This design was run with modified .lib files in place of the original ASAP7 PDK's. Gate delays, capacitances and power were changed (see the excerpt below), so these are not the results of the original ASAP7. The PDK's .lef, .gds and wire RC files are unchanged.

### config.mk
export PLATFORM = asap7
export DESIGN_NAME = rf_writeback_buffer
export DESIGN_NICKNAME = d
export VERILOG_FILES = /design/src/rtl/rf_writeback_buffer_pkg.sv /design/src/rtl/rf_writeback_buffer_wb_fifo.sv /design/src/rtl/rf_writeback_buffer.sv
export SDC_FILE = /design/constraint.sdc
export NUM_CORES = 1
export LEC_CHECK = 0
export BUFFER_PORTS_ARGS = -buffer_cell BUFx4_ASAP7_75t_R
export CAP_MARGIN = 25
export CORE_MARGIN = 3
export CORE_UTILIZATION = 60
export CORNER = WC
export CTS_CLUSTER_DIAMETER = 15
export DETAILED_ROUTE_END_ITERATION = 7
export PLACE_DENSITY = 0.81
export SYNTH_ARGS = -nofsm -noshare
export SYNTH_HDL_FRONTEND = slang
export SYNTH_HIERARCHICAL = 1
export SYNTH_MINIMUM_KEEP_SIZE = 0
export SYNTH_SLANG_ARGS = --single-unit
export WC_NLDM_LIB_FILES = /design/modified/asap7sc7p5t_AO_RVT_SS_nldm_211120.lib /design/modified/asap7sc7p5t_INVBUF_RVT_SS_nldm_220122.lib /design/modified/asap7sc7p5t_OA_RVT_SS_nldm_211120.lib /design/modified/asap7sc7p5t_SIMPLE_RVT_SS_nldm_211120.lib /design/modified/asap7sc7p5t_SEQ_RVT_SS_nldm_220123.lib
### constraint.sdc
# times in ps, capacitances in fF
create_clock -name clk -period 1670 [get_ports clk]
set_input_delay 334 -clock clk [delete_from_list [all_inputs] [get_ports clk]]
set_output_delay 334 -clock clk [all_outputs]
set_load 1 [all_outputs]
### src/rtl/rf_writeback_buffer_pkg.sv
// Shared defaults for the register-file writeback path, so the buffer and
// register_file agree on data width, address width and the zero register.
package rf_writeback_buffer_pkg;

   localparam int         WORD               = 8;
   localparam int         SPEC_WIDTH         = 4 * WORD;
   localparam int         SPEC_ADDR_SPACE    = 5;
   localparam int         SPEC_REG_AMOUNT    = 32;
   localparam logic [4:0] SPEC_ZERO_REGISTER = 5'b00000;
   localparam int         SPEC_DEPTH         = 4;

endpackage

### src/rtl/rf_writeback_buffer_wb_fifo.sv
// In-order writeback queue: storage, head/tail/count and per-entry valid bits,
// with every entry and its age order exposed for the bypass search.
module wb_fifo
   import rf_writeback_buffer_pkg::*;
#(
   parameter  int WIDTH = SPEC_WIDTH,
   parameter  int AW    = SPEC_ADDR_SPACE,
   parameter  int DEPTH = SPEC_DEPTH,
   localparam int PW    = $clog2(DEPTH),
   localparam int CW    = PW + 1
) (
   input  logic                   clk_i,
   input  logic                   rst_ni,
   input  logic                   push_i,
   input  logic [AW-1:0]          push_addr_i,
   input  logic [WIDTH-1:0]       push_data_i,
   input  logic                   pop_i,
   output logic [AW-1:0]          head_addr_o,
   output logic [WIDTH-1:0]       head_data_o,
   output logic [CW-1:0]          count_o,
   output logic [DEPTH-1:0]       ent_vld_o,
   output logic [DEPTH*AW-1:0]    ent_addr_o,
   output logic [DEPTH*WIDTH-1:0] ent_data_o,
   output logic [DEPTH*PW-1:0]    age_order_o
);

   logic [PW-1:0]    head_q, head_d;
   logic [PW-1:0]    tail_q, tail_d;
   logic [CW-1:0]    count_q, count_d;
   logic [DEPTH-1:0] vld_q, vld_d;
   logic [AW-1:0]    addr_q [DEPTH];
   logic [WIDTH-1:0] data_q [DEPTH];

   // The caller never pushes when full nor pops when empty, so head and tail
   // never name the same slot in a cycle that does both.
   always_comb begin
      head_d  = head_q;
      tail_d  = tail_q;
      vld_d   = vld_q;
      count_d = count_q + CW'(push_i) - CW'(pop_i);
      if (push_i) begin
         vld_d[tail_q] = 1'b1;
         tail_d        = tail_q + PW'(1);
      end
      if (pop_i) begin
         vld_d[head_q] = 1'b0;
         head_d        = head_q + PW'(1);
      end
   end

   always_ff @(posedge clk_i) begin
      if (!rst_ni) begin
         head_q  <= '0;
         tail_q  <= '0;
         count_q <= '0;
         vld_q   <= '0;
      end else begin
         head_q  <= head_d;
         tail_q  <= tail_d;
         count_q <= count_d;
         vld_q   <= vld_d;
      end
   end

   always_ff @(posedge clk_i) begin
      if (push_i) begin
         addr_q[tail_q] <= push_addr_i;
         data_q[tail_q] <= push_data_i;
      end
   end

   assign head_addr_o = addr_q[head_q];
   assign head_data_o = data_q[head_q];
   assign count_o     = count_q;
   assign ent_vld_o   = vld_q;

   // age_order_o slot k holds the physical index of the k-th oldest entry.
   for (genvar i = 0; i < DEPTH; i++) begin : g_flat
      assign ent_addr_o[i*AW +: AW]       = addr_q[i];
      assign ent_data_o[i*WIDTH +: WIDTH] = data_q[i];
      assign age_order_o[i*PW +: PW]      = head_q + PW'(i);
   end

endmodule

### src/rtl/rf_writeback_buffer.sv
// Writeback buffer in front of register_file: accepts results over valid/ready,
// drains one per cycle into the write port, and bypasses pending values to two readers.
module rf_writeback_buffer
   import rf_writeback_buffer_pkg::*;
#(
   parameter  int                    WIDTH         = SPEC_WIDTH,
   parameter  int                    ADDR_SPACE    = SPEC_ADDR_SPACE,
   parameter  int                    REG_AMOUNT    = SPEC_REG_AMOUNT,
   parameter  logic [ADDR_SPACE-1:0] ZERO_REGISTER = SPEC_ZERO_REGISTER,
   parameter  int                    DEPTH         = SPEC_DEPTH,
   localparam int                    PW            = $clog2(DEPTH),
   localparam int                    CW            = PW + 1
) (
   input  logic                  clk,
   input  logic                  rst,
   input  logic                  in_valid,
   output logic                  in_ready,
   input  logic [ADDR_SPACE-1:0] in_addr,
   input  logic [WIDTH-1:0]      in_data,
   input  logic                  drain_hold,
   output logic                  rf_wr_en,
   output logic [ADDR_SPACE-1:0] rf_wr_addr,
   output logic [WIDTH-1:0]      rf_wr_data,
   input  logic [ADDR_SPACE-1:0] q1_addr,
   output logic                  q1_hit,
   output logic [WIDTH-1:0]      q1_data,
   input  logic [ADDR_SPACE-1:0] q2_addr,
   output logic                  q2_hit,
   output logic [WIDTH-1:0]      q2_data,
   output logic [CW-1:0]         count
);

   localparam logic [CW-1:0] DEPTH_C = CW'(DEPTH);

   if (REG_AMOUNT > (1 << ADDR_SPACE) || DEPTH < 2 || (DEPTH & (DEPTH - 1)) != 0)
   begin : g_bad_params
      $error("rf_writeback_buffer: inconsistent REG_AMOUNT/ADDR_SPACE or DEPTH");
   end

   logic                        push, pop;
   logic [ADDR_SPACE-1:0]       head_addr;
   logic [WIDTH-1:0]            head_data;
   logic [CW-1:0]               fifo_count;
   logic [DEPTH-1:0]            ent_vld;
   logic [DEPTH*ADDR_SPACE-1:0] ent_addr;
   logic [DEPTH*WIDTH-1:0]      ent_data;
   logic [DEPTH*PW-1:0]         age_order;

   logic                  wr_en_q, wr_en_d;
   logic [ADDR_SPACE-1:0] wr_addr_q, wr_addr_d;
   logic [WIDTH-1:0]      wr_data_q, wr_data_d;

   // Readiness uses the pre-edge count: a pop in the same cycle does not
   // open a slot, and zero-register writes are accepted but never queued.
   assign in_ready = rst && (fifo_count < DEPTH_C);
   assign push     = in_valid && in_ready && (in_addr != ZERO_REGISTER);
   assign pop      = rst && (fifo_count != '0) && !drain_hold;

   wb_fifo #(
      .WIDTH (WIDTH),
      .AW    (ADDR_SPACE),
      .DEPTH (DEPTH)
   ) u_fifo (
      .clk_i       (clk),
      .rst_ni      (rst),
      .push_i      (push),
      .push_addr_i (in_addr),
      .push_data_i (in_data),
      .pop_i       (pop),
      .head_addr_o (head_addr),
      .head_data_o (head_data),
      .count_o     (fifo_count),
      .ent_vld_o   (ent_vld),
      .ent_addr_o  (ent_addr),
      .ent_data_o  (ent_data),
      .age_order_o (age_order)
   );

   always_comb begin
      wr_en_d   = pop;
      wr_addr_d = wr_addr_q;
      wr_data_d = wr_data_q;
      if (pop) begin
         wr_addr_d = head_addr;
         wr_data_d = head_data;
      end
   end

   always_ff @(posedge clk) begin
      if (!rst) begin
         wr_en_q   <= 1'b0;
         wr_addr_q <= '0;
         wr_data_q <= '0;
      end else begin
         wr_en_q   <= wr_en_d;
         wr_addr_q <= wr_addr_d;
         wr_data_q <= wr_data_d;
      end
   end

   assign rf_wr_en   = wr_en_q;
   assign rf_wr_addr = wr_addr_q;
   assign rf_wr_data = wr_data_q;
   assign count      = fifo_count;

   logic [ADDR_SPACE-1:0] qaddr [2];
   assign qaddr[0] = q1_addr;
   assign qaddr[1] = q2_addr;

   // Scan oldest to youngest so the youngest match wins; the output stage
   // is seeded first as the lowest-priority source.
   for (genvar p = 0; p < 2; p++) begin : g_bypass
      logic             hit;
      logic [WIDTH-1:0] data;

      always_comb begin
         logic [PW-1:0] idx;
         hit  = 1'b0;
         data = '0;
         idx  = '0;
         if (rst && (qaddr[p] != ZERO_REGISTER)) begin
            if (wr_en_q && (wr_addr_q == qaddr[p])) begin
               hit  = 1'b1;
               data = wr_data_q;
            end
            for (int k = 0; k < DEPTH; k++) begin
               idx = age_order[k*PW +: PW];
               if (ent_vld[idx] && (ent_addr[idx*ADDR_SPACE +: ADDR_SPACE] == qaddr[p])) begin
                  hit  = 1'b1;
                  data = ent_data[idx*WIDTH +: WIDTH];
               end
            end
         end
      end
   end

   assign q1_hit  = g_bypass[0].hit;
   assign q1_data = g_bypass[0].data;
   assign q2_hit  = g_bypass[1].hit;
   assign q2_data = g_bypass[1].data;

endmodule

### asap7_excerpts/config.mk
# From asap7/config.mk (excerpt)
# A value set with ?= is a default, which the design's own settings replace.
export DONT_USE_CELLS          = *x1p*_ASAP7* *xp*_ASAP7*
export DONT_USE_CELLS          += SDF* ICG*
export PLACE_DENSITY ?= 0.60
export MIN_ROUTING_LAYER       ?= M2
export MIN_CLK_ROUTING_LAYER   ?= M4
export MAX_ROUTING_LAYER       ?= M7
### asap7_excerpts/tech.lef
# From asap7/lef/asap7_tech_1x_201209.lef (excerpt)
LAYER M2
  TYPE ROUTING ;
  DIRECTION HORIZONTAL ;
  WIDTH 0.018 ;
  PITCH 0.045 0.036 ;
END M2
LAYER M3
  TYPE ROUTING ;
  DIRECTION VERTICAL ;
  PITCH 0.036 ;
  WIDTH 0.018 ;
END M3
LAYER M4
  TYPE ROUTING ;
  DIRECTION HORIZONTAL ;
  PITCH 0.048 ;
  WIDTH 0.024 ;
END M4
LAYER M5
  TYPE ROUTING ;
  DIRECTION VERTICAL ;
  PITCH 0.048 ;
  WIDTH 0.024 ;
END M5
LAYER M6
  TYPE ROUTING ;
  DIRECTION HORIZONTAL ;
  PITCH 0.064 ;
  WIDTH 0.032 ;
END M6
LAYER M7
  TYPE ROUTING ;
  DIRECTION VERTICAL ;
  PITCH 0.064 ;
  WIDTH 0.032 ;
  TYPE ROUTING ;
  DIRECTION VERTICAL ;
END M7
# From asap7/lef/asap7sc7p5t_28_R_1x_220121a.lef (excerpt)
SITE asap7sc7p5t
  CLASS CORE ;
  SIZE 0.054 BY 0.270 ;
END asap7sc7p5t
### asap7_excerpts/setRC.tcl
# From asap7/setRC.tcl (excerpt)
# Resistance in kohm and capacitance in fF, per um of wire. Final timing uses extracted values instead.
set_layer_rc -layer M2 -resistance 4.62311E-02 -capacitance 1.84542E-01
set_layer_rc -layer M3 -resistance 3.63251E-02 -capacitance 1.53955E-01
set_layer_rc -layer M4 -resistance 2.03083E-02 -capacitance 1.89434E-01
set_layer_rc -layer M5 -resistance 1.93005E-02 -capacitance 1.71593E-01
set_layer_rc -layer M6 -resistance 1.18619E-02 -capacitance 1.76146E-01
set_layer_rc -layer M7 -resistance 1.25311E-02 -capacitance 1.47030E-01
set_wire_rc -signal -resistance 3.23151E-02 -capacitance 1.73323E-01
set_wire_rc -clock -resistance 5.13971E-02 -capacitance 1.44549E-01
### asap7_excerpts/modified/cells.lib
/* modified .lib (not the original values) */
/* Excerpt of the modified library that the flow read. It holds, for a selection of cell families,
   the type with the most instances after synthesis of run 1. It also covers part of the worst setup
   path after synthesis of run 1. Delay tables are given for some arcs of that path, cut to the rows
   and columns near its slews and loads. Where several tables fit an arc's edges, the slowest sets
   its delay; tables that set no delay on this path are left out. The other tables are samples, cut
   to their first index points. All files have the units and conditions of the first. Everything
   else is left out. */
/* /design/modified/asap7sc7p5t_AO_RVT_SS_nldm_211120.lib (modified) */
library (asap7sc7p5t_AO_RVT_SS_nldm_211120) {
  delay_model : table_lookup;
  capacitive_load_unit (1,ff);
  leakage_power_unit : "1pW";
  time_unit : "1ps";
  voltage_unit : "1V";
  nom_voltage : 0.63;
  lu_table_template (delay_template_7x7_x1) {
    variable_1 : input_net_transition;
    variable_2 : total_output_net_capacitance;
  }
  cell (AO21x1_ASAP7_75t_R) {
    area : 0.08748;
    leakage_power () {
      value : 2122.11;
    }
    pin (Y) {
      direction : output;
      function : "(A1 * A2) + (B)";
    }
    pin (A1) {
      direction : input;
      capacitance : 0.632842;
    }
    pin (A2) {
      direction : input;
      capacitance : 0.64975;
    }
    pin (B) {
      direction : input;
      capacitance : 0.650843;
    }
  }
  cell (AO31x2_ASAP7_75t_R) {
    area : 0.23328;
    pin (Y) {
      direction : output;
      function : "(A1 * A2 * A3) + (B)";
      timing () {
        related_pin : "B";
        timing_sense : positive_unate;
        timing_type : combinational;
        when : "(A1 * A2 * !A3)";
        cell_fall (delay_template_7x7_x1) {
          index_1 ("80, 160, 320");
          index_2 ("1.44, 2.88");
          values ( \
            "46.6473, 51.3908", \
            "56.2818, 61.2468", \
            "66.6178, 72.1237" \
          );
        }
      }
    }
    pin (A1) {
      direction : input;
      capacitance : 1.26057;
    }
    pin (A2) {
      direction : input;
      capacitance : 1.17122;
    }
    pin (A3) {
      direction : input;
      capacitance : 1.15974;
    }
    pin (B) {
      direction : input;
      capacitance : 1.05684;
    }
  }
}
/* /design/modified/asap7sc7p5t_INVBUF_RVT_SS_nldm_220122.lib (modified) */
library (asap7sc7p5t_INVBUF_RVT_SS_nldm_211120) {
  lu_table_template (delay_template_7x7_x1) {
    variable_1 : input_net_transition;
    variable_2 : total_output_net_capacitance;
  }
  cell (BUFx2_ASAP7_75t_R) {
    area : 0.0729;
    leakage_power () {
      value : 2508.25;
    }
    pin (Y) {
      direction : output;
      function : "A";
      timing () {
        related_pin : "A";
        timing_sense : positive_unate;
        timing_type : combinational;
        cell_rise (delay_template_7x7_x1) {
          index_1 ("5, 10, 20");
          index_2 ("5.76, 11.52, 23.04");
          values ( \
            "48.8131, 71.9788, 117.82", \
            "51.0716, 74.3386, 120.08", \
            "55.6015, 78.7772, 124.658" \
          );
        }
      }
    }
    pin (A) {
      direction : input;
      capacitance : 0.683775;
    }
  }
  cell (INVx1_ASAP7_75t_R) {
    area : 0.04374;
    leakage_power () {
      value : 1357.74;
    }
    pin (Y) {
      direction : output;
      function : "!A";
      timing () {
        related_pin : "A";
        timing_sense : negative_unate;
        timing_type : combinational;
        cell_rise (delay_template_7x7_x1) {
          index_1 ("5, 10, 20");
          index_2 ("0.72, 1.44, 2.88");
          values ( \
            "8.14754, 11.9911, 19.5805", \
            "9.59851, 13.4686, 21.0667", \
            "12.4722, 16.4236, 24.0388" \
          );
        }
      }
    }
    pin (A) {
      direction : input;
      capacitance : 0.54404;
    }
  }
}
/* /design/modified/asap7sc7p5t_OA_RVT_SS_nldm_211120.lib (modified) */
library (asap7sc7p5t_OA_RVT_SS_nldm_211120) {
  lu_table_template (delay_template_7x7_x1) {
    variable_1 : input_net_transition;
    variable_2 : total_output_net_capacitance;
  }
  power_lut_template (power_template_7x7_x1) {
    variable_1 : input_transition_time;
    variable_2 : total_output_net_capacitance;
  }
  cell (OA211x2_ASAP7_75t_R) {
    area : 0.11664;
    leakage_power () {
      value : 4040.5;
    }
    pin (Y) {
      direction : output;
      function : "(A1 * B * C) + (A2 * B * C)";
      internal_power () {
        related_pin : "C";
        when : "(!A1 * A2 * B)";
        rise_power (power_template_7x7_x1) {
          index_1 ("5, 10");
          index_2 ("1.44, 2.88, 5.76");
          values ( \
            "0.1269, 0.130225, 0.134953", \
            "0.126303, 0.129638, 0.13441" \
          );
        }
      }
    }
    pin (A1) {
      direction : input;
      capacitance : 0.515871;
    }
    pin (A2) {
      direction : input;
      capacitance : 0.548799;
    }
    pin (B) {
      direction : input;
      capacitance : 0.416034;
    }
    pin (C) {
      direction : input;
      capacitance : 0.427678;
    }
  }
  cell (OA21x2_ASAP7_75t_R) {
    area : 0.10206;
    pin (Y) {
      direction : output;
      function : "(A1 * B) + (A2 * B)";
      timing () {
        related_pin : "A1";
        timing_sense : positive_unate;
        timing_type : combinational;
        cell_rise (delay_template_7x7_x1) {
          index_1 ("20, 40, 80");
          index_2 ("1.44, 2.88, 5.76");
          values ( \
            "49.253, 57.3485, 71.5418", \
            "58.4109, 66.478, 80.5627", \
            "72.9607, 81.1845, 95.4934" \
          );
        }
      }
    }
    pin (A1) {
      direction : input;
      capacitance : 0.584826;
    }
    pin (A2) {
      direction : input;
      capacitance : 0.618933;
    }
    pin (B) {
      direction : input;
      capacitance : 0.606033;
    }
  }
  cell (OAI22x1_ASAP7_75t_R) {
    area : 0.1458;
    pin (Y) {
      direction : output;
      function : "(!A1 * !A2) + (!B1 * !B2)";
      timing () {
        related_pin : "A2";
        timing_sense : negative_unate;
        timing_type : combinational;
        when : "(!A1 * B1 * !B2)";
        cell_rise (delay_template_7x7_x1) {
          index_1 ("40, 80, 160");
          index_2 ("0.72, 1.44");
          values ( \
            "34.9769, 43.114", \
            "44.6509, 55.3081", \
            "57.5807, 71.0874" \
          );
        }
      }
    }
    pin (A1) {
      direction : input;
      capacitance : 1.12447;
    }
    pin (A2) {
      direction : input;
      capacitance : 1.28226;
    }
    pin (B1) {
      direction : input;
      capacitance : 1.0262;
    }
    pin (B2) {
      direction : input;
      capacitance : 1.18386;
    }
  }
}
/* /design/modified/asap7sc7p5t_SIMPLE_RVT_SS_nldm_211120.lib (modified) */
library (asap7sc7p5t_SIMPLE_RVT_SS_nldm_211120) {
  lu_table_template (delay_template_7x7_x1) {
    variable_1 : input_net_transition;
    variable_2 : total_output_net_capacitance;
  }
  power_lut_template (power_template_7x7_x1) {
    variable_1 : input_transition_time;
    variable_2 : total_output_net_capacitance;
  }
  cell (AND2x2_ASAP7_75t_R) {
    area : 0.08748;
    leakage_power () {
      value : 3568.37;
    }
    pin (Y) {
      direction : output;
      function : "(A * B)";
      timing () {
        related_pin : "A";
        timing_sense : positive_unate;
        timing_type : combinational;
        cell_rise (delay_template_7x7_x1) {
          index_1 ("5, 10");
          index_2 ("1.44, 2.88, 5.76");
          values ( \
            "41.3641, 49.6581, 64.2663", \
            "43.4486, 51.7385, 66.3569" \
          );
        }
      }
    }
    pin (A) {
      direction : input;
      capacitance : 0.55937;
    }
    pin (B) {
      direction : input;
      capacitance : 0.612985;
    }
  }
  cell (FAx1_ASAP7_75t_R) {
    area : 0.20412;
    leakage_power () {
      value : 3276.44;
    }
    pin (CON) {
      direction : output;
      function : "(!A * !B) + (!A * !CI) + (!B * !CI)";
      timing () {
        related_pin : "A";
        timing_sense : negative_unate;
        timing_type : combinational;
        cell_rise (delay_template_7x7_x1) {
          index_1 ("5, 10");
          index_2 ("0.72, 1.44, 2.88");
          values ( \
            "28.7339, 37.9261, 56.1562", \
            "30.4123, 39.6327, 57.9064" \
          );
        }
      }
    }
    pin (SN) {
      direction : output;
      function : "(A * B * !CI) + (A * !B * CI) + (!A * B * CI) + (!A * !B * !CI)";
    }
    pin (A) {
      direction : input;
      capacitance : 2.15222;
    }
    pin (B) {
      direction : input;
      capacitance : 2.35491;
    }
    pin (CI) {
      direction : input;
      capacitance : 1.78701;
    }
  }
  cell (NAND2x1_ASAP7_75t_R) {
    area : 0.08748;
    leakage_power () {
      value : 1121.89;
    }
    pin (Y) {
      direction : output;
      function : "(!A) + (!B)";
      timing () {
        related_pin : "A";
        timing_sense : negative_unate;
        timing_type : combinational;
        cell_rise (delay_template_7x7_x1) {
          index_1 ("5, 10, 20");
          index_2 ("0.72, 1.44");
          values ( \
            "20.9837, 27.6374", \
            "23.2886, 29.9994", \
            "28.2479, 34.9179" \
          );
        }
      }
      internal_power () {
        related_pin : "B";
        rise_power (power_template_7x7_x1) {
          index_1 ("5, 10");
          index_2 ("0.72, 1.44");
          values ( \
            "0.255476, 0.263467", \
            "0.244984, 0.254989" \
          );
        }
      }
    }
    pin (A) {
      direction : input;
      capacitance : 0.878654;
    }
    pin (B) {
      direction : input;
      capacitance : 0.878222;
    }
  }
  cell (NOR2x1_ASAP7_75t_R) {
    area : 0.08748;
    leakage_power () {
      value : 1230.8;
    }
    pin (Y) {
      direction : output;
      function : "(!A * !B)";
      timing () {
        related_pin : "A";
        timing_sense : negative_unate;
        timing_type : combinational;
        cell_rise (delay_template_7x7_x1) {
          index_1 ("5, 10, 20");
          index_2 ("0.72, 1.44, 2.88");
          values ( \
            "15.0603, 20.0824, 30.017", \
            "16.8229, 21.8823, 31.8577", \
            "19.8744, 24.9715, 35.0077" \
          );
        }
      }
    }
    pin (A) {
      direction : input;
      capacitance : 1.07183;
    }
    pin (B) {
      direction : input;
      capacitance : 1.08945;
    }
  }
  cell (OR3x1_ASAP7_75t_R) {
    area : 0.08748;
    leakage_power () {
      value : 1321.91;
    }
    pin (Y) {
      direction : output;
      function : "(A) + (B) + (C)";
      timing () {
        related_pin : "B";
        timing_sense : positive_unate;
        timing_type : combinational;
        cell_fall (delay_template_7x7_x1) {
          index_1 ("20, 40");
          index_2 ("2.88, 5.76");
          values ( \
            "84.8366, 106.703", \
            "90.9399, 112.829" \
          );
        }
      }
    }
    pin (A) {
      direction : input;
      capacitance : 0.691966;
    }
    pin (B) {
      direction : input;
      capacitance : 0.643738;
    }
    pin (C) {
      direction : input;
      capacitance : 0.644394;
    }
  }
  cell (OR4x1_ASAP7_75t_R) {
    area : 0.10206;
    pin (Y) {
      direction : output;
      function : "(A) + (B) + (C) + (D)";
      timing () {
        related_pin : "C";
        timing_sense : positive_unate;
        timing_type : combinational;
        cell_fall (delay_template_7x7_x1) {
          index_1 ("5, 10, 20");
          index_2 ("0.72, 1.44");
          values ( \
            "78.721, 87.6404", \
            "80.1327, 89.0357", \
            "82.7678, 91.6607" \
          );
        }
      }
    }
    pin (A) {
      direction : input;
      capacitance : 0.698025;
    }
    pin (B) {
      direction : input;
      capacitance : 0.642449;
    }
    pin (C) {
      direction : input;
      capacitance : 0.637375;
    }
    pin (D) {
      direction : input;
      capacitance : 0.661432;
    }
  }
  cell (XNOR2x2_ASAP7_75t_R) {
    area : 0.16038;
    leakage_power () {
      value : 5379.13;
    }
    pin (Y) {
      direction : output;
      function : "(A * B) + (!A * !B)";
      timing () {
        related_pin : "B";
        timing_sense : negative_unate;
        timing_type : combinational;
        when : "!A";
        cell_fall (delay_template_7x7_x1) {
          index_1 ("20, 40, 80");
          index_2 ("1.44, 2.88");
          values ( \
            "45.3207, 49.8551", \
            "49.706, 54.2478", \
            "55.9653, 60.4809" \
          );
        }
      }
    }
    pin (A) {
      direction : input;
      capacitance : 1.04654;
    }
    pin (B) {
      direction : input;
      capacitance : 0.996198;
    }
  }
}
/* /design/modified/asap7sc7p5t_SEQ_RVT_SS_nldm_220123.lib (modified) */
library (asap7sc7p5t_SEQ_RVT_SS_nldm_220123) {
  lu_table_template (delay_template_7x7) {
    variable_1 : input_net_transition;
    variable_2 : total_output_net_capacitance;
  }
  power_lut_template (passive_power_template_7x1) {
    variable_1 : input_transition_time;
  }
  cell (DFFHQNx1_ASAP7_75t_R) {
    area : 0.2916;
    leakage_power () {
      value : 5005.7;
    }
    pin (QN) {
      direction : output;
      function : "IQN";
      timing () {
        related_pin : "CLK";
        timing_sense : non_unate;
        timing_type : rising_edge;
        cell_rise (delay_template_7x7) {
          index_1 ("5, 10");
          index_2 ("0.72, 1.44");
          values ( \
            "62.6931, 69.6466", \
            "64.3375, 71.2862" \
          );
        }
      }
    }
    pin (CLK) {
      direction : input;
      capacitance : 0.5181;
      internal_power () {
        when : "(!D * !QN)";
        fall_power (passive_power_template_7x1) {
          index_1 ("5, 10");
          values ( \
            "0.645362, 0.642355" \
          );
        }
      }
    }
    pin (D) {
      direction : input;
      capacitance : 0.608682;
    }
    ff (IQN,IQNN) {
      clocked_on : "CLK";
      next_state : "!D";
    }
  }
}
Results with the modified .lib:
* Word level (Yosys, flattened, before mapping)
Memories as Yosys holds them, arrays and structs flattened. A register that Yosys moved wholly into a read port is not among the register bits.
Index checks and enable logic that the tools add are counted.
** Cells by class
- Bitwise gates (word level) :: 3
- Magnitude comparators :: 8
- $add $sub $neg :: 6
- Shifts and indexed selects :: 8
- Multiplexer cells :: 40
- $mul :: 4
- Reductions and logical operators :: 26
- Equality and inequality tests :: 10
** Operator list (number)
- 128-bit by 8-bit variable part select with 32-bit output :: 4
- 32-bit two-way mux :: 12
- 20-bit by 6-bit variable part select with 5-bit output :: 4
- 5-bit == test :: 10
- 2-bit by 3-bit multiplier with 5-bit output, second input constant :: 4
- 1-bit two-way mux :: 20
- 1-bit logical AND :: 19
- 2-bit by 3-bit < comparator with 1-bit output, second input constant :: 5
- 5-bit nonzero test :: 3
- 1-bit binary-select mux with 2-bit select :: 4
- 4-bit two-way mux :: 2
- 2-bit by 1-bit adder with 2-bit output, second input constant :: 2
- 2-bit adder, second input constant :: 2
- 4-bit bitwise AND :: 1
- 1-bit demux with 2-bit select :: 2
- 2-bit by 1-bit >= comparator with 1-bit output, second input constant :: 2
- 4-bit inverter :: 1
- 4-bit bitwise OR :: 1
- 3-bit by 1-bit adder with 3-bit output :: 1
- 1-bit zero test :: 3
- 3-bit < comparator, second input constant :: 1
- 3-bit nonzero test :: 1
- 3-bit by 1-bit subtractor with 3-bit output :: 1
** Word-level totals
- Output and inout port bits :: 108
- Bits in writable memories :: 148
- Memories :: 2
- Word-level logic and storage cells :: 112
- Register bits after elaboration :: 12
** Memories
- u_fifo.data_q :: words 4, bits a word 32, read ports 5, clocked after Yosys merged registers in 1, write ports 1, line rf_writeback_buffer_wb_fifo.sv:32 : logic [WIDTH-1:0] data_q [DEPTH];
- u_fifo.addr_q :: words 4, bits a word 5, read ports 5, clocked after Yosys merged registers in 1, write ports 1, line rf_writeback_buffer_wb_fifo.sv:31 : logic [AW-1:0] addr_q [DEPTH];

* Depth between registers and ports, before layout
Gate-level depths: netlist of run 1.
- Depth after elaboration :: 9
- Depth in mapped cells :: 13
- Gate-level depth less buffers :: 11

* Modules after synthesis
The synthesis of run 1 kept the hierarchy.
** By module, submodules not included
- rf_writeback_buffer :: seq. area each 11.081 µm², area an instance 173.240 µm², cells each 1774, instances 1
- wb_fifo :: seq. area each 46.948 µm², area an instance 109.860 µm², cells each 917, instances 1

* Least setup slack after synthesis of run 1
Ideal clock, no wire load.
- Kind :: input to output
- From :: input q2_addr[1]
- To :: output q2_data[26]
- Buffers on the path :: 2
- Stages :: 9
- Slack :: 427.3 ps
- Arrival :: 908.7 ps
- Cell sequence :: BUFx2 -> XNOR2x2 -> OR4x1 -> OR3x1 -> AO31x2 -> BUFx2 -> OAI22x1 -> OA211x2 -> OA21x2
** Between the ends
- Longest elaborated chain between the ends :: 8
- Elaborated cells on any way between the ends :: 18
- Those cells by class :: eq/ne (5); mux (6); reduce/logical (7)
** Ends and longest elaborated chain
- start, declared :: line rf_writeback_buffer.sv:27 : input logic [ADDR_SPACE-1:0] q2_addr,
- 5-bit == test :: line rf_writeback_buffer.sv:122 : if (wr_en_q && (wr_addr_q == qaddr[p])) begin
- 1-bit logical AND :: line rf_writeback_buffer.sv:122
- 32-bit two-way mux :: line rf_writeback_buffer.sv:122
- 32-bit two-way mux (4 in series) :: line rf_writeback_buffer.sv:128 : if (ent_vld[idx] && (ent_addr[idx*ADDR_SPACE +: ADDR_SPACE] == qaddr[p])) begin
- 32-bit two-way mux (*) :: line rf_writeback_buffer.sv:121 : if (rst && (qaddr[p] != ZERO_REGISTER)) begin
- end, declared :: line rf_writeback_buffer.sv:29 : output logic [WIDTH-1:0] q2_data,
Mark *: on every way between the ends. The rest lies on a longest branch, timed or not.

* Worst setup path in the final report of run 1
- From :: register u_fifo.head_q[0]
- To :: output q1_data[5]
** Between the ends
- Longest elaborated chain between the ends :: 9
- Elaborated cells on any way between the ends :: 36
- Those cells by class :: add/sub (3); mul (4); eq/ne (4); shift (8); mux (13); reduce/logical (4)
** Ends and longest elaborated chain
- start, declared :: line rf_writeback_buffer_wb_fifo.sv:27 : logic [PW-1:0] head_q, head_d;
- start signal, assigned :: line rf_writeback_buffer_wb_fifo.sv:53 : head_q <= '0;
- start signal, assigned :: line rf_writeback_buffer_wb_fifo.sv:58 : head_q <= head_d;
- 2-bit by 1-bit adder with 2-bit output or 2-bit by 3-bit multiplier with 5-bit output (tied branches) :: line rf_writeback_buffer_wb_fifo.sv:81, rf_writeback_buffer.sv:128
- 2-bit by 3-bit multiplier with 5-bit output or 20-bit by 6-bit variable part select with 5-bit output (tied branches) :: line rf_writeback_buffer.sv:128
- 20-bit by 6-bit variable part select with 5-bit output or 5-bit == test (tied branches) :: line rf_writeback_buffer.sv:128
- 5-bit == test or 1-bit logical AND (tied branches) :: line rf_writeback_buffer.sv:128
- 1-bit logical AND or 32-bit two-way mux (tied branches) :: line rf_writeback_buffer.sv:128
- 32-bit two-way mux (2 in series) :: line rf_writeback_buffer.sv:128
- 32-bit two-way mux (*) :: line rf_writeback_buffer.sv:128
- 32-bit two-way mux (*) :: line rf_writeback_buffer.sv:121
- end, declared :: line rf_writeback_buffer.sv:26 : output logic [WIDTH-1:0] q1_data,
Mark *: on every way between the ends. The rest lies on a longest branch, timed or not. The select of a mux whose other input is x is not followed.

* Use of the excerpt's cells after synthesis of run 1
** Instances and area
- NAND2x1 :: number 351, area 30.705 µm²
- INVx1 :: number 343, area 15.003 µm²
- OA211x2 :: number 324, area 37.791 µm²
- AO21x1 :: number 286, area 25.019 µm²
- OA21x2 :: number 274, area 27.964 µm²
- BUFx2 :: number 219, area 15.965 µm²
- DFFHQNx1 :: number 199, area 58.028 µm²
- NOR2x1 :: number 175, area 15.309 µm²
- AND2x2 :: number 82, area 7.173 µm²
- OR3x1 :: number 59, area 5.161 µm²
- OR4x1 :: number 44, area 4.491 µm²
- OAI22x1 :: number 34, area 4.957 µm²
- XNOR2x2 :: number 30, area 4.811 µm²
- AO31x2 :: number 2, area 0.467 µm²
- FAx1 :: number 1, area 0.204 µm²
- types not in the excerpt (24) :: number 268, area 30.049 µm²
- total :: number 2691, area 283.100 µm²

* Slew, load and delay along the worst setup path after synthesis of run 1
Ideal clock, no wire load.
** Launch
- Kind :: input to output
- Arrival at the input port :: 334.0 ps
** Arc by arc
- BUFx2 :: timing arc A->Y, edge in and out rise->rise, input transition 0.0 ps, load capacitance 7.75 fF, arc delay 54.5 ps
- XNOR2x2 :: timing arc B->Y, edge in and out rise->fall, input transition 74.7 ps, load capacitance 0.64 fF, arc delay 52.6 ps
- OR4x1 :: timing arc C->Y, edge in and out fall->fall, input transition 12.4 ps, load capacitance 0.64 fF, arc delay 79.8 ps
- OR3x1 :: timing arc B->Y, edge in and out fall->fall, input transition 30.5 ps, load capacitance 5.00 fF, arc delay 104.2 ps
- AO31x2 :: timing arc B->Y, edge in and out fall->fall, input transition 84.3 ps, load capacitance 1.37 fF, arc delay 46.9 ps
- BUFx2 :: timing arc A->Y, edge in and out fall->fall, input transition 15.5 ps, load capacitance 12.80 fF, arc delay 76.2 ps
- OAI22x1 :: timing arc A2->Y, edge in and out fall->rise, input transition 86.1 ps, load capacitance 0.55 fF, arc delay 43.1 ps
- OA211x2 :: timing arc A2->Y, edge in and out rise->rise, input transition 59.3 ps, load capacitance 0.58 fF, arc delay 68.6 ps
- OA21x2 :: timing arc A1->Y, edge in and out rise->rise, input transition 24.3 ps, load capacitance 1.00 fF, arc delay 48.7 ps
** End of the path
- Arrival :: 908.7 ps
- Data required time :: 1336.0 ps
- Slack :: 427.3 ps

Results with the modified .lib:
==> results.md, run 1 <==
- Tightest Pin Transition: 352.9 ps
- Final setup vio count: 0
- Post-synth top area cell: DFFHQNx1
- Global-route wire length before repair: 11840 um
- CTS resizes: 0
- WL/cell: about 2.9 um
- Cell row count: between 70 and 80
- Fmax: roughly 0.61 GHz
- Peak supply drop: 1240 uV
- WL M3: roughly 3200 um
- DR vias: approximately 25k
- Max_cap viols: 0
- Result of the run: finished with violations
- Largest fanout on the critical path: slightly below 90
- Worst setup startpoint: u_fifo/head_q[0]$_SDFFE_PN0P_
- Die Wd: 27.72 um
- CTS root buffer: BUFx8
- RSZ-0062 raised after global routing: false
- WHS: roughly 83 ps
- H-tree Lvls: 4
- Fin. Hold Viols: 0
- Failing checks: max-slew violations
- Via density: slightly below 9
- Worst setup EP type: output port
- Syn Nets: 2743
- Placed cell area: between 200 and 300 um2
- Post-synthesis register bit count: about 200
- Async SR Flop Fraction: 0
- Clock slew at reported path FFs: approximately 31 ps
- Vias in the first global route: between 20k and 25k
- I/O pin count: ~160
- Critical Path RT: around 1300 ps
- Top cell type's share of synthesized area: 0.2050
- Max Buffers Root-to-Sink: 2
- Setup TNS: 0 ps
- Min-delay src: u_fifo/ent_vld_o[1]$_SDFF_PN0_
- Post-route ant nets: 0
- Synth warnings: 33
- Most frequent cell after synthesis: NAND2x1
- Clock latency on the worst-skew pair: approximately 170 ps
- Ant diodes: 0
- Slew HR: -0.1029
- Post-route cell area: approximately 300 um2
- Die ar.: between 700 and 800 um2
- Initial Util: 0.6129
- Leakage power: between 6 and 7 uW
- Fin crit period: 1650 ps
- Top_reg_cell synth: DFFHQNx1
- Synth Instances: roughly 2.7k
- Post-detail-place hpwl: between 6000 and 7000 um
- Fill cells: 2501
- Startpoint Class: register
- Min-Delay Path Class: reg -> reg
- Port Buffer Count: ~160
- Mapped Area: roughly 280 um2
- Post-synth top cells: NAND2x1 (351), INVx1 (343), OA211x2 (324)
- M4 Routed Length: between 1500 and 2000 um
- PD cells: about 3000 nW/um2
- Highest Signal Layer: M6
- Clock Skew: roughly 15 ps
- Share of cells above drive strength 1: 0.3750
- Largest cells by area after synthesis: DFFHQNx1 (20%), OA211x2 (13%), NAND2x1 (11%)
- Chip height: between 20 and 30 um
- Routability cong.: approximately 0.62
- Inserted Clock Buffers: 17
- Worst path arrival time: ~1300 ps
- Period utilisation layout: 0.9882
- Core area: ~460 um2
- Nets: 2719
- Yosys cell types: 39
- Largest net degree at the start of global routing: ~120
- Post-synthesis sequential area ratio: 0.2050
- Crit Path Class: reg -> out
- Grt ovf: 0
- Average size of a mapped cell: ~0.11 um2
- Hold_buf cts: 0
- WL final: about 8000 um
- Clk sinks: about 200
- TritonRoute pass-1 iters: 4
- Tot Pwr: roughly 890 uW
- DRC: 0
- Area Growth Syn to Fin: 4.857%
- CTS tree: done
- DR iter-0 viols: about 800
- WL M2: between 2000 and 3000 um
- Post-CTS setup buffer count: 0
- Max Transition Viols Final: 62
- GRT Overall Usage: 0.1205
==> cell usage in the layout, fill, tap and decap left out, types with 4 or more instances in the layout <==
master    netlist  layout
AND2x2         82      82
AND3x1         43      43
AND4x1         42      42
AO21x1        286     286
AO221x1        25      25
AO32x1         29      29
AOI21x1         9       9
BUFx16f         0      16
BUFx2         219      25
BUFx3          20      13
BUFx4           0     158
BUFx5           0       6
BUFx6f         10       5
DFFHQNx1      199     193
DFFHQNx3        0       4
INVx1         343     337
INVx2           1       5
INVx3           0       6
NAND2x1       351     351
NOR2x1        175     175
NOR3x1          7       6
OA211x2       324     324
OA21x2        274     274
OA22x2          6       6
OAI21x1        30      30
OAI22x1        34      34
OR2x2          26      26
OR3x1          59      59
OR4x1          44      44
XNOR2x2        30      30
==> state kept, by name, indices dropped and copies added, names as in the netlist, named ones only <==
| register | cells |
|---|---|
| u_fifo/data_q | 128 |
| rf_wr_en | 1 |
| u_fifo/count_o | 3 |
| u_fifo/addr_q | 20 |
| rf_wr_data | 32 |
| rf_wr_addr | 5 |
| u_fifo/ent_vld_o | 4 |
| u_fifo/head_q | 2 |
| u_fifo/tail_q | 2 |
==> per-stage QoR <==
stage	std cells	util	setup WS (ps)
after floorplan	2691	-	427.3
after global placement	2804	0.6256	220.9
after detailed placement	2804	0.6256	201.9
after CTS	2836	0.6416	19.80
after global routing	2838	0.6427	1.955
final	2838	0.6427	19.74
==> power by group <==
group          internal [uW]  switching [uW]
sequential               252            27.6
clock                   88.8            58.0
combinational            208             245
==> path summary, 6_finish.rpt <==
check	slack [ps]	depth (start not counted)	endpoint
worst max-delay path	20	11	q1_data[5]
worst min-delay path	83	1	u_fifo/ent_vld_o[1]$_SDFF_PN0_
worst max register to register	826	6	rf_wr_data[17]$_SDFFE_PN0P_
worst min register to register	83	1	u_fifo/ent_vld_o[1]$_SDFF_PN0_
==> routing by layer <==
metal,global-route usage,vias to the layer above
M7,0.00007287,-
M6,0.00007852,0
M5,0.01895,8
M4,0.06960,186
M3,0.1934,2702
M2,0.3121,13080
M1,-,9241
==> kinds of logic (layout without fill, tap and decap cells) <==
| group | count (synthesis) | in the layout | synth area share |
|---|---|---|---|
| XOR/XNOR | 31 | 31 | 0.01756 |
| buffers and inverters | 596 | 585 | 0.1222 |
| AO/OA/AOI/OAI | 1023 | 1023 | 0.3858 |
| AND/OR/NAND/NOR | 841 | 841 | 0.2688 |
| flip-flops | 199 | 199 | 0.2050 |
| adder cells (fa/ha/maj) | 1 | 1 | 0.0007210 |
==> area by class of cell <==
class | instances | area, um2 | area share
inverter | 344 | 15.19 | 0.05118
clock inverter | 15 | 2.085 | 0.007024
tap | 158 | 4.607 | 0.01552
sequential | 199 | 58.17 | 0.1960
multi-input combinational | 1896 | 190.6 | 0.6422
timing repair buffer | 209 | 20.83 | 0.07019
clock buffer | 17 | 5.307 | 0.01788
==> critical path: stages (launching register included) <==
cell and delay (ps):
DFFHQNx3 127, BUFx5 141, INVx2 107, OA211x2 143, NOR2x1 38, XNOR2x2 38
NAND2x1 18, OR5x1 110, BUFx5 107, OA21x2 107, OA21x2 46, BUFx4 55
Note: power is estimated with default switching activity, not from simulation.
==> run 2: changes to the inputs <==
--- a/config.mk
+++ b/config.mk
@@ -12,10 +12,8 @@
 export CORNER = WC
 export CTS_CLUSTER_DIAMETER = 15
 export DETAILED_ROUTE_END_ITERATION = 7
-export PLACE_DENSITY = 0.81
+export PLACE_DENSITY = 0.82
 export SYNTH_ARGS = -nofsm -noshare
 export SYNTH_HDL_FRONTEND = slang
-export SYNTH_HIERARCHICAL = 1
-export SYNTH_MINIMUM_KEEP_SIZE = 0
 export SYNTH_SLANG_ARGS = --single-unit
 export WC_NLDM_LIB_FILES = /design/modified/asap7sc7p5t_AO_RVT_SS_nldm_211120.lib /design/modified/asap7sc7p5t_INVBUF_RVT_SS_nldm_220122.lib /design/modified/asap7sc7p5t_OA_RVT_SS_nldm_211120.lib /design/modified/asap7sc7p5t_SIMPLE_RVT_SS_nldm_211120.lib /design/modified/asap7sc7p5t_SEQ_RVT_SS_nldm_220123.lib
Results with the modified .lib:
==> run 2 against run 1 <==
The flow now finishes without violations. Synthesized cell count fell by 20%. Highest routed layer unchanged. Worst setup slack gained 32 ps. Clock power down 22%.
==> results.md, run 2 <==
- Result of the run: completed
- Area Growth Syn to Fin: 6.441%
- WL/cell: roughly 2.7 um
- Top cell type's share of synthesized area: 0.2379
- Largest fanout on the critical path: 75
- Peak supply drop: 1020 uV
- PD cells: 2688 nW/um2
- DR iter-0 viols: 798
- Reg power frac: 0.396
- Fmax: roughly 0.62 GHz
- M4 Routed Length: 1262 um
- Period utilisation layout: 0.9688
- Core area: just under 400 um2
- Leakage power: around 5.3 uW
- Max_cap viols: 0
- Max Transition Viols Final: 0
- Die ar.: between 600 and 700 um2
- Reg area: 57.50 um2
- Final setup vio count: 0
- Inserted Clock Buffers: 17
- Clock Skew: 19.45 ps
- Ant diodes: 0
- Clock slew at reported path FFs: just over 40 ps
- Post-route cell area: around 260 um2
- Via density: roughly 8.6
- Share of cells above drive strength 1: 0.3220
- Clk sinks: roughly 200
- Post-detail-place hpwl: a little under 5000 um
- Post-route ant nets: 0
- Post-synth top cells: AO21x1 (285), NAND2x1 (209), DFFHQNx1 (197)
- Setup ws final: 52.11 ps
- Largest cells by area after synthesis: DFFHQNx1 (24%), AO21x1 (10%), NAND2x1 (7.6%)
- Most frequent cells in the layout: AO21x1 (285), NAND2x1 (209), DFFHQNx1 (195)
- Grt ovf: 0
- Min-delay src: u_fifo.data_q[3][21]$_DFFE_PP_
- Post-synth top area cell: DFFHQNx1
- Max reg flops: around 130
- Start of the worst register-to-register path: u_fifo.head_q[0]$_SDFFE_PN0P_
- Synth Instances: 2166
- Setup slack at placement: 194.7 ps
- Fill cells: roughly 2.1k
- Initial Util: 0.6116
- TritonRoute pass-1 iters: 4
- DR vias: ~20k
- Cell Int Power: 446.7 uW
- Chip height: between 20 and 30 um
- Tightest Pin Transition: around 280 ps
- CTS tree: done
- Fin. Hold Viols: 0
- Async SR Flop Fraction: 0
- Worst path arrival time: roughly 1300 ps
- Hold_buf cts: 0
- Clock power frac: 0.167
- RSZ-0062 raised after global routing: false
- CTS root buffer: BUFx4
- Multi-input gate area: approximately 160 um2
- Port Buffer Count: roughly 160
- Worst setup startpoint: u_fifo.head_q[1]$_SDFFE_PN0P_
- Slew HR: 0.1226
- Post-synthesis sequential area ratio: 0.2379
- Most frequent cell after synthesis: AO21x1
- Max Buffers Root-to-Sink: 2
- Critical Path RT: 1336 ps
- Finished Core Util: 0.6510
- Clock latency on the worst-skew pair: between 200 and 250 ps
- Biggest register: u_fifo.data_q
- Yosys cell types: 42
- Combinational fraction of design power: 0.437
- Global-route wire length before repair: 9427 um
- Startpoint Class: register
- Largest net degree at the start of global routing: 78
- Setup TNS: 0 ps
- GRT Overall Usage: 0.1091
- Routability cong.: ~0.65
- Worst setup EP type: output port
- Average size of a mapped cell: about 0.11 um2
- I/O pin count: 159
- WL final: between 6000 and 7000 um
- Post-synthesis register bit count: 197
- Commonest non-fill, non-tap cell in the layout: AO21x1
- DRC: 0
- P_sw: 239.0 uW
- Sw Ratio: 0.3459
- Mapped Area: between 200 and 250 um2
- Die Wd: 26.06 um
- Top_reg_cell synth: DFFHQNx1
- WL M3: roughly 2500 um
- Syn Nets: roughly 2.2k
- H-tree Lvls: 4
- WL M2: ~2400 um
- Synth warnings: 1
- Fin crit period: between 1500 and 2000 ps
- Crit Path Class: reg -> out
- Nets: 2244
- Cell row count: 73
- Min-Delay Path Class: reg -> reg
- Vias in the first global route: 16.55k
- Placed cell area: roughly 250 um2
[run 2: repair_timing]
action | 4_1_cts | 5_1_grt
resized for setup | 0 | 2
setup buffers | 0 | 1
endpoints found under the setup margin | 0 | 49
[run 2: path summary, 6_finish.rpt]
check | end | slack (ps) | cells after the start
worst max-delay path | q2_data[19] | 52 | 10
worst min-delay path | u_fifo.data_q[3][21]$_DFFE_PP_ | 104 | 2
worst max register to register | rf_wr_data[12]$_SDFFE_PN0P_ | 881 | 8
worst min register to register | u_fifo.data_q[3][21]$_DFFE_PP_ | 104 | 2
[run 2: critical path, stage by stage, from the launching register on]
cell      delay (ps)
DFFHQNx3         172
INVx6             86
OA211x2          162
OR3x1             76
AO21x1            35
OR4x2            122
OR2x2            148
BUFx2            111
OAI21x1           36
AO32x1            54
BUFx4             54
[run 2: cell type report]
class,count,share of cell area
Sequential cell,197,0.2237
Inverter,183,0.03159
Multi-Input combinational cell,1595,0.6260
Tap cell,146,0.01656
Clock buffer,17,0.01310
Timing Repair Buffer,198,0.07753
Clock inverter,15,0.01157
[run 2: cells by family after synthesis]
family,Yosys count,synth area share
and+or+nand+nor,714,0.2655
xor gates and xnor gates,27,0.01793
buffers and inverters,374,0.09586
AOI/OAI and AO/OA,852,0.3815
adders and majority gates,2,0.001388
DFF,197,0.2379
[run 2: power by group through the flow]
stage / Combinational (uW) / Sequential (uW) / Clock (uW)
2_1_floorplan: 258 / 276 / 0
3_3_place_gp: 293 / 280 / 0
3_5_place_dp: 297 / 281 / 0
4_1_cts: 298 / 274 / 116
5_1_grt: 313 / 276 / 119
6_report: 302 / 274 / 115
[run 2: per-stage QoR]
step / hold slack, ps / power (uW) / std cells
3_5_place_dp: 103.6 / 577.9 / 2318
4_1_cts: 104.6 / 687.0 / 2350
2_1_floorplan: 101.6 / 533.3 / 2166
5_1_grt: 106.0 / 707.9 / 2351
6_report: 104.4 / 691.1 / 2351
3_3_place_gp: 103.7 / 573.8 / 2318
[run 2: layer usage]
metal  vias to the layer above  GRT usage  part of all wire
M5                           6    0.02914             0.040
M4                         223    0.06084              0.20
M7                           -          0                 0
M3                        1868     0.1750              0.39
M2                       10640     0.2737              0.37
M1                        7559          -                 -
M6                           0          0           0.00047
==> run 3: changes to the inputs <==
--- a/config.mk
+++ b/config.mk
@@ -5,6 +5,7 @@
 export SDC_FILE = /design/constraint.sdc
 export NUM_CORES = 1
 export LEC_CHECK = 0
+export ABC_AREA = 1
 export BUFFER_PORTS_ARGS = -buffer_cell BUFx4_ASAP7_75t_R
 export CAP_MARGIN = 25
 export CORE_MARGIN = 3
@@ -12,7 +13,8 @@
 export CORNER = WC
 export CTS_CLUSTER_DIAMETER = 15
 export DETAILED_ROUTE_END_ITERATION = 7
-export PLACE_DENSITY = 0.82
+export PLACE_DENSITY = 0.81
+export SLEW_MARGIN = 10
 export SYNTH_ARGS = -nofsm -noshare
 export SYNTH_HDL_FRONTEND = slang
 export SYNTH_SLANG_ARGS = --single-unit
Results with the modified .lib:
==> run 3 against run 2 <==
Register-to-register slack worse by 3 ps. Die area is 14% higher. Cell count is 12% higher. Maximum frequency is 1.2% higher. Flip-flop and latch count stayed put. Critical path depth is 2 higher. First-iteration DRC count is 34% lower. Synthesized area is 18% higher. Count of clock-buffer cells in the layout stayed put. Global-route usage hardly changed. Largest power group unchanged. Synthesized cell count is 13% higher.
==> results.md, run 3 <==
- Result of the run: completed
- Post-detail-place hpwl: 5520 um
- Clk sinks: around 200
- Worst setup EP type: output port
- Via density: a little over 8
- Most frequent cell after synthesis: AO21x1
- Most frequent cells in the layout: AO21x1 (423), NOR2x1 (393), INVx1 (278)
- Post-synthesis register bit count: 197
- Post-CTS setup buffer count: 0
- Inserted Clock Buffers: 17
- DR vias: between 20k and 25k
- H-tree Lvls: 4
- Hold_buf cts: 0
- Ant diodes: 0
- Placed cell area: 295.0 um2
- Commonest non-fill, non-tap cell in the layout: AO21x1
- Setup TNS: 0 ps
- Share of cells above drive strength 1: 0.2226
- Leakage power: between 5 and 6 uW
- Post-synth top cells: AO21x1 (425), NOR2x1 (393), INVx1 (281)
- Async SR Flop Fraction: 0
- Port Buffer Count: 158
- Tot Pwr: between 800 and 900 uW
- Fin crit period: ~1600 ps
- CTS resizes: 0
- R2R Path End: rf_wr_data[17]$_SDFFE_PN0P_
- Cell row count: about 80
- Synth Instances: 2439
- Post-synth top area cell: DFFHQNx1
- CTS root buffer: BUFx8
- DRC: 0
- I/O pin count: between 150 and 200
- Fill cells: about 2.4k
- Core area: between 400 and 500 um2
- Critical Path RT: between 1000 and 1500 ps
- Synth warnings: 1
- CTS tree: done
- Start of the worst register-to-register path: u_fifo.head_q[0]$_SDFFE_PN0P_
- Post-route cell area: approximately 300 um2
- Largest fanout on the critical path: 46
- Internal reg-to-reg setup slack: 878 ps
- Max reg flops: 128
- GRT Overall Usage: 0.1086
- Top cell type's share of synthesized area: 0.2012
- Min-Delay Path Depth: 2
- Chip height: ~28 um
- Max Transition Viols Final: 0
- Clock Skew: roughly 17 ps
- Tightest Pin Transition: between 200 and 300 ps
- Min-delay src: rf_wr_data[23]$_SDFFE_PN0P_
- Area Growth Syn to Fin: 6.892%
- Die ar.: around 770 um2
- Slew HR: 0.1052
- Clock slew at reported path FFs: 34 ps
- Routability cong.: 0.6220
- RSZ-0062 raised after global routing: false
- Max_cap viols: 0
- Yosys cell types: 33
- Syn Nets: around 2.5k
- Biggest register: u_fifo.data_q
- Die Wd: approximately 28 um
- Fin. Hold Viols: 0
- WL final: 7198 um
- Nets: 2514
- Global-route wire length before repair: ~11000 um
- Clock latency on the worst-skew pair: ~180 ps
- DR iter-0 viols: 530
- Hold Path Sink: rf_wr_data[23]$_SDFFE_PN0P_
- Fmax: between 0.6 and 0.7 GHz
- Min-Delay Path Class: reg -> reg
- Final setup vio count: 0
- Largest cells by area after synthesis: DFFHQNx1 (20%), AO21x1 (13%), NOR2x1 (12%)
- R2R depth: 9
- Post-synthesis sequential area ratio: 0.2012
- Startpoint Class: register
- Vias in the first global route: roughly 19k
- Top_reg_cell synth: DFFHQNx1
- TritonRoute pass-1 iters: 4
- Period utilisation layout: 0.9576
- Average size of a mapped cell: between 0.1 and 0.15 um2
- Peak supply drop: 1336 uV
- Max Buffers Root-to-Sink: 2
- Grt ovf: 0
- Crit Path Class: reg -> out
- Initial Util: 0.6152
- Post-route ant nets: 0
- WL/cell: roughly 2.7 um
- Worst path arrival time: roughly 1300 ps
- Mapped Area: 285.6 um2
- Largest net degree at the start of global routing: approximately 100
- PD cells: 2637 nW/um2
run 3: stage by stage:
stage | util | hold slack, ps | setup WS [ps] | cells
final | 0.6576 | 86.18 | 70.83 | 2633
after floorplan | - | 83.78 | 559.9 | 2439
after global placement | 0.6356 | 85.84 | 314.6 | 2593
after global routing | 0.6576 | 90.45 | 53.74 | 2633
after CTS | 0.6537 | 86.68 | 97.29 | 2625
after detailed placement | 0.6356 | 86.65 | 293.8 | 2593
run 3: cell families (layout without fill, tap and decap cells):
group / count (synthesis) / after routing / share of synthesized area
and+or+nand+nor: 748 / 748 / 0.2694
buffers and inverters: 497 / 533 / 0.1036
AOI/OAI and AO/OA: 948 / 948 / 0.3983
DFF: 197 / 197 / 0.2012
xor gates and xnor gates: 47 / 47 / 0.02640
adders and majority gates: 2 / 2 / 0.001174
run 3: per-layer routing:
metal,part of all wire,routed length [um],GRT usage
M2,0.38,2759,0.2741
M3,0.42,3044,0.1865
M4,0.17,1203,0.05004
M5,0.027,191,0.02211
M6,0.00014,1,0
M7,0,0,0
run 3: power by group:
group | internal [uW] | switching [uW] | total [uW]
clock network | 91.3 | 61.0 | 153
registers | 231 | 34.7 | 267
logic | 159 | 223 | 386
run 3: area by class of cell:
class                   count  area (um2)  area share
repair buffers            217       23.56     0.07718
multi-input cells        1745       198.6      0.6505
clock buffers              17       5.307     0.01739
flip-flops and latches    197       57.50      0.1884
clock inverters            15       3.120     0.01022
inverters                 284       12.58     0.04122
well taps                 158       4.607     0.01509
run 3: worst max-delay path by stage:
stage                                             start           to
after floorplan                              q2_addr[4]  q2_data[10]
after global placement    u_fifo.head_q[0]$_SDFFE_PN0P_  q2_data[26]
after detailed placement  u_fifo.head_q[0]$_SDFFE_PN0P_   q2_data[9]
after CTS                 u_fifo.head_q[0]$_SDFFE_PN0P_   q2_data[9]
after global routing      u_fifo.head_q[0]$_SDFFE_PN0P_   q2_data[9]
final                     u_fifo.head_q[0]$_SDFFE_PN0P_   q2_data[9]
run 3: worst max-delay path, stage by stage, from the launching register on:
cell      delay [ps]
DFFHQNx3         201
INVx6             94
NAND2x1           66
AOI21x1           34
NOR2x1            60
XOR2x2            57
NOR2x2            85
INVx2            103
BUFx5            127
NOR3x1            67
OAI21x1           50
AOI21x1           23
BUFx4             59
